$ cat config.mk
export PLATFORM = asap7
export DESIGN_NAME = pipe_accum_core
export DESIGN_NICKNAME = d
export VERILOG_FILES = /design/src/rtl/pipe_accum_core.sv
export SDC_FILE = /design/constraint.sdc
export NUM_CORES = 2
export LEC_CHECK = 0
export ABC_AREA = 1
export BUFFER_PORTS_ARGS = -buffer_cell BUFx2_ASAP7_75t_R
export CORE_ASPECT_RATIO = 0.5
export CORE_MARGIN = 3
export CORE_UTILIZATION = 41
export CORNER = TC
export CTS_CLUSTER_SIZE = 12
export DETAILED_ROUTE_END_ITERATION = 10
export MAX_ROUTING_LAYER = M5
export PLACE_DENSITY_LB_ADDON = 0.25
export SLEW_MARGIN = 20
export SYNTH_ARGS = -nofsm -noshare
export SYNTH_HDL_FRONTEND = slang
export SYNTH_SLANG_ARGS = --single-unit
export TNS_END_PERCENT = 5
$ cat constraint.sdc
# times in ps, capacitances in fF
create_clock -name clk -period 1510 [get_ports clk]
set_input_delay 453 -clock clk [delete_from_list [all_inputs] [get_ports clk]]
set_output_delay 453 -clock clk [all_outputs]
set_load 5 [all_outputs]
$ cat src/rtl/pipe_accum_core.sv
// rtl/pipe_accum_core.sv - 3-stage (IF/EX/WB) accumulator core with program-load and debug ports.
// Define PIPE_FWD_EN for WB->EX forwarding; otherwise EX stalls one cycle on a WB hazard.
module pipe_accum_core #(
  parameter int DW       = 8,
  parameter int NREG     = 8,
  parameter int DM_DEPTH = 128,
  parameter int IM_DEPTH = 64
) (
  input  logic                        clk,
  input  logic                        rst,
  input  logic                        run,
  input  logic                        imem_we,
  input  logic [$clog2(IM_DEPTH)-1:0] imem_addr,
  input  logic [DW+3:0]               imem_wdata,
  input  logic [DW-1:0]               dbg_sel,
  output logic [DW-1:0]               dbg_reg,
  output logic [DW-1:0]               dbg_dm,
  output logic [$clog2(IM_DEPTH)-1:0] pc,
  output logic [DW-1:0]               acc,
  output logic                        cy,
  output logic                        z,
  output logic                        halted
);
  localparam int IW = DW + 4;
  localparam int PW = $clog2(IM_DEPTH);
  localparam int RW = (NREG > 1) ? $clog2(NREG) : 1;
  localparam int MW = (DM_DEPTH > 1) ? $clog2(DM_DEPTH) : 1;
  localparam logic [IW-1:0] NOP = '0;

  typedef enum logic [3:0] {
    OP_NOP = 4'h0, OP_MVI = 4'h1, OP_MOVAR = 4'h2, OP_MOVRA = 4'h3,
    OP_ADD = 4'h4, OP_SUB = 4'h5, OP_ANA = 4'h6, OP_XRA = 4'h7,
    OP_LDA = 4'h8, OP_STA = 4'h9, OP_INR = 4'hA, OP_JMP = 4'hB,
    OP_JZ  = 4'hC, OP_JC  = 4'hD, OP_ADI = 4'hE, OP_HLT = 4'hF
  } op_e;

  logic [IW-1:0] imem [IM_DEPTH];
  logic [DW-1:0] rf   [NREG];
  logic [DW-1:0] dm   [DM_DEPTH];

  logic [IW-1:0] if_ir;
  logic          wb_rf_we, wb_dm_we;
  logic [RW-1:0] wb_ridx;
  logic [MW-1:0] wb_midx;
  logic [DW-1:0] wb_data;

  op_e           op;
  logic [DW-1:0] f;
  logic [31:0]   f32, sel32;
  logic [RW-1:0] ridx;
  logic [MW-1:0] midx;
  logic [PW-1:0] jtgt;
  logic          match_r, match_m, stall;
  logic [DW-1:0] opnd_r, opnd_m;

  assign op      = op_e'(if_ir[IW-1 -: 4]);
  assign f       = if_ir[DW-1:0];
  assign f32     = 32'(f);
  assign sel32   = 32'(dbg_sel);
  assign ridx    = RW'(f32 % NREG);
  assign midx    = MW'(f32 % DM_DEPTH);
  assign jtgt    = PW'(f32 % IM_DEPTH);
  assign match_r = wb_rf_we && (wb_ridx == ridx);
  assign match_m = wb_dm_we && (wb_midx == midx);
  assign dbg_reg = rf[RW'(sel32 % NREG)];
  assign dbg_dm  = dm[MW'(sel32 % DM_DEPTH)];

`ifdef PIPE_FWD_EN
  assign opnd_r = match_r ? wb_data : rf[ridx];
  assign opnd_m = match_m ? wb_data : dm[midx];
  assign stall  = 1'b0;
`else
  logic reads_r, reads_m;
  assign opnd_r  = rf[ridx];
  assign opnd_m  = dm[midx];
  assign reads_r = op inside {OP_MOVAR, OP_ADD, OP_SUB, OP_ANA, OP_XRA};
  assign reads_m = (op == OP_LDA);
  // The hazarded instruction stays in IF/EX and re-executes once WB has committed.
  assign stall   = (reads_r && match_r) || (reads_m && match_m);
`endif

  logic [DW-1:0] n_acc;
  logic          n_cy, n_z, n_rf_we, n_dm_we, take, hlt;
  logic [DW:0]   ext;

  always_comb begin
    n_acc   = acc;
    n_cy    = cy;
    n_z     = z;
    n_rf_we = 1'b0;
    n_dm_we = 1'b0;
    take    = 1'b0;
    hlt     = 1'b0;
    ext     = '0;
    case (op)
      OP_MVI:   n_acc = f;
      OP_MOVAR: n_acc = opnd_r;
      OP_MOVRA: n_rf_we = 1'b1;
      OP_ADD: begin
        ext   = {1'b0, acc} + {1'b0, opnd_r};
        n_acc = ext[DW-1:0];
        n_cy  = ext[DW];
      end
      OP_SUB: begin
        ext   = {1'b0, acc} - {1'b0, opnd_r};
        n_acc = ext[DW-1:0];
        n_cy  = ext[DW];
      end
      OP_ANA: begin n_acc = acc & opnd_r; n_cy = 1'b0; end
      OP_XRA: begin n_acc = acc ^ opnd_r; n_cy = 1'b0; end
      OP_LDA:   n_acc = opnd_m;
      OP_STA:   n_dm_we = 1'b1;
      OP_INR:   n_acc = acc + 1'b1;
      OP_JMP:   take = 1'b1;
      OP_JZ:    take = z;
      OP_JC:    take = cy;
      OP_ADI: begin
        ext   = {1'b0, acc} + {1'b0, f};
        n_acc = ext[DW-1:0];
        n_cy  = ext[DW];
      end
      OP_HLT:   hlt = 1'b1;
      default:  ;
    endcase
    if (op inside {OP_ADD, OP_SUB, OP_ANA, OP_XRA, OP_INR, OP_ADI})
      n_z = (n_acc == '0);
  end

  always_ff @(posedge clk) begin
    if (rst) begin
      pc       <= '0;
      acc      <= '0;
      cy       <= 1'b0;
      z        <= 1'b0;
      halted   <= 1'b0;
      if_ir    <= NOP;
      wb_rf_we <= 1'b0;
      wb_dm_we <= 1'b0;
      wb_ridx  <= '0;
      wb_midx  <= '0;
      wb_data  <= '0;
    end else if (run) begin
      // WB drains every running cycle; a stall or halt feeds it a bubble.
      if (halted || stall) begin
        wb_rf_we <= 1'b0;
        wb_dm_we <= 1'b0;
      end else begin
        acc      <= n_acc;
        cy       <= n_cy;
        z        <= n_z;
        wb_rf_we <= n_rf_we;
        wb_dm_we <= n_dm_we;
        wb_ridx  <= ridx;
        wb_midx  <= midx;
        wb_data  <= acc;
        if (hlt) begin
          halted <= 1'b1;
          if_ir  <= NOP;
        end else if (take) begin
          pc    <= jtgt;
          if_ir <= NOP;
        end else begin
          if_ir <= imem[pc];
          pc    <= (pc == PW'(IM_DEPTH - 1)) ? '0 : pc + 1'b1;
        end
      end
    end
  end

  always_ff @(posedge clk) begin
    if (rst) begin
      for (int i = 0; i < NREG; i++) rf[i] <= '0;
    end else if (run && wb_rf_we) begin
      rf[wb_ridx] <= wb_data;
    end
  end

  always_ff @(posedge clk) begin
    if (!rst && run && wb_dm_we) dm[wb_midx] <= wb_data;
  end

  always_ff @(posedge clk) begin
    if (imem_we) imem[imem_addr] <= imem_wdata;
  end
endmodule

==> run metrics <==
H-tree depth=4; Antenna Nets Post-Route=0; number of setup buffers added after CTS=0; DRC=0; crit path max fanout=47; cell mode on critical path=AO21x1; cell with the most instances after synthesis=AO21x1; ys flop type=DFFHQNx1; cell count after synthesis=13000; max-slew violations=0; Syn Nets=13100; combinational power share=17.1%; sequential share of power=39.4%; Unique masters post-synth=40; M3 wire length=20000 microns; # resized after CTS=0; pin count of the biggest net entering global routing=140; Worst Tran Pin Value=297 ps; Initial Utilization=41.3%; Clk Latency, worst-skew pair=141 ps; CTS max path bufs=4; post-synthesis simple-gate area fraction=18.2%; Syn-to-layout area delta=2.85%; Crit path buffers/inverters=4; YS warnings=1; Clock Power Share=43.5%; DIE AREA=4560 sq um; Synth area leader=DFFHQNx1; Final setup viols=0; I/O pins=63; Worst slew margin=7.10%; Yosys reg bits=1915; CP Cell Sequence=BUFx8 -> INVx4 -> BUFx6f -> AO21x1 -> AO21x1 -> AO21x1 -> AO21x1 -> AND3x1 -> NOR2x1 -> AO32x1 -> AO21x1 -> BUFx2; share of cells above drive strength 1=13.5%; largest cells by area after synthesis=DFFHQNx1 (36%), AO21x1 (22%), NOR2x1 (13%); run status=complete, no violations; crit path kind=input pin to output pin; placed cells=12700; Pleak=1.49 uW; delay-heaviest family, CP=compound AO/OA/AOI/OAI gates; DRT M2 WL=17600 microns; # clock sinks=1915; DR vias/cell=8.79; max incr delay on CP=62 ps; hpwl dp=24700 microns; Worst setup EP type=output pin; f_max=722 MHz; Clock Skew=15.3 ps; area share of fa/ha/maj cells after synthesis=0.0532%; Pint=3250 uW; Switch Pwr=1070 uW; vias in the first global route=95500; Crit path arrival time=932 ps; ys async rst share=0%; worst min path class=flop to flop; DR WL M4=4040 microns; WHS=65.1 ps; syn avg cell area=0.118 sq um; top-area cell type share of the netlist area=36.4%; Root Buffer=BUFx24; largest family of logic cells by synthesized area=compound AO/OA/AOI/OAI gates; RSZ-0062 raised after global routing=no; Overall Global Routing Usage=13.8%; crit path time final=1385 ps; Initial DRC Count=2198; total length of routed wires=42300 microns; aggregate negative setup slack=0 ps; final net count=12400; core area=3710 sq um; register area share after synthesis=36.4%; max-cap viol count=0; GRT overflow=0; global-route wire length before repair=60600 microns; Compound-Gate Fraction of Synth Area=36.9%; row count=159; via count=113000; non-filler instance count after layout=12900; Die H=49.3 microns; xor/xnor share of the synthesized area=0.178%; CP max-delay cell=INVx4; antenna cells=0; Critical Path Start Type=input pin; Chip Width=92.5 microns; fin util=42.5%; Port Buffer Count=61; CTS tree=built; synthesized area=1530 sq um; GPL Wtd Cong=0.638; CP Data Required Time=1057 ps; PD cells=2730 nW/um^2; Clock Pin Slew Worst Setup and Hold Paths=12 ps; final hold vios=0; Num CTS Buffers=185; Post-CTS Hold Fix Bufs=0; Max IR drop VDD=1.35 mV; top post-synthesis cells by count=AO21x1 (3816), NOR2x1 (2204), DFFHQNx1 (1915), BUFx2 (1047), OA21x2 (933); # fillers=18200; drt pass-1 iters=4; Avg WL per Cell=3.28 microns; post-route clock period utilization=91.7%; switch share=24.7%
worst min-delay path, cell delays in order (launching register included):
cell and delay (ps):
DFFHQNx1 52, NAND2x1 10, OA21x2 16
sequential cells by signal, indices dropped and copies added (netlist names), named ones only:
signal	flops
pc	6
wb_dm_we	1
dm	1024
cy	1
wb_data	8
imem	768
rf	64
wb_midx	5
acc	8
wb_ridx	2
z	1
wb_rf_we	1
halted	1
if_ir	12
layout make-up:
type | instances | area (sq um) | share of cell area, %
Sequential cell | 1915 | 559 | 35.4
Tap cell | 559 | 16.3 | 1.03
Inverter | 885 | 39.9 | 2.53
Clock buffer | 215 | 84.9 | 5.38
Multi-Input combinational cell | 9076 | 848 | 53.8
Timing Repair Buffer | 255 | 29.6 | 1.87
Clock inverter | 2 | 0.292 | 0.0185
path summary, 6_finish.rpt:
kind	startpoint	endpoint	slack, ps	depth (start not counted)
worst max-delay path	dbg_sel[0]	dbg_dm[4]	125	12
worst min-delay path	imem[39][3]$_DFFE_PP_	imem[39][3]$_DFFE_PP_	65	2
worst max register to register	flop	z$_SDFFE_PP0P_	699	18
worst min register to register	imem[39][3]$_DFFE_PP_	imem[39][3]$_DFFE_PP_	65	2
cell usage in the layout (no fill, tap or decap), types with 9 or more instances in the layout:
| cell type | netlist | final |
|---|---|---|
| NAND2x1 | 629 | 629 |
| BUFx24 | 0 | 195 |
| OAI21x1 | 523 | 523 |
| AND3x1 | 58 | 58 |
| INVx4 | 2 | 10 |
| OAI22x1 | 17 | 17 |
| BUFx6f | 9 | 84 |
| XOR2x2 | 9 | 9 |
| BUFx2 | 1047 | 83 |
| AOI21x1 | 416 | 416 |
| INVx2 | 5 | 20 |
| AOI211x1 | 45 | 45 |
| NOR2x1 | 2204 | 2204 |
| OA21x2 | 933 | 933 |
| AND2x2 | 90 | 90 |
| BUFx3 | 85 | 94 |
| AO32x1 | 110 | 110 |
| OA211x2 | 9 | 9 |
| DFFHQNx1 | 1915 | 1906 |
| AO21x1 | 3816 | 3816 |
| INVx1 | 877 | 845 |
| NAND3x1 | 13 | 13 |
| NOR3x1 | 10 | 10 |
| OR2x2 | 90 | 90 |
| OR3x1 | 56 | 56 |
| BUFx10 | 0 | 11 |
kinds of logic after synthesis:
group / count (synthesis)
simple gates: 3166
compound gates: 5889
fa+ha+maj: 4
xor+xnor: 17
buf+inv: 2055
flops: 1915
routing by layer:
layer | share of wire (%) | global-route usage, % | up-vias
M7 | 0 | - | -
M6 | 0 | - | 0
M5 | 1.5 | 1.11 | 0
M4 | 9.5 | 1.73 | 498
M3 | 47 | 21.4 | 6950
M2 | 42 | 27.0 | 64000
M1 | - | - | 42000
metrics by stage:
step                      worst slack [ps]  total power [uW]  cell area (sq um)
final                                  125              4310               1580
after global routing                   121              4410               1580
after global placement                 155              2460               1490
after detailed placement               157              2470               1490
after floorplan                        291              2370               1530
after CTS                              156              4310               1570
power by group through the flow:
stage	sequential, uW	clock (uW)	combinational [uW]
floorplan	1730	0	640
global placement	1740	0	724
detailed placement	1740	0	726
CTS	1700	1880	729
global route	1700	1940	768
finish	1700	1870	739
No activity file was read; power rests on OpenSTA's default activity.
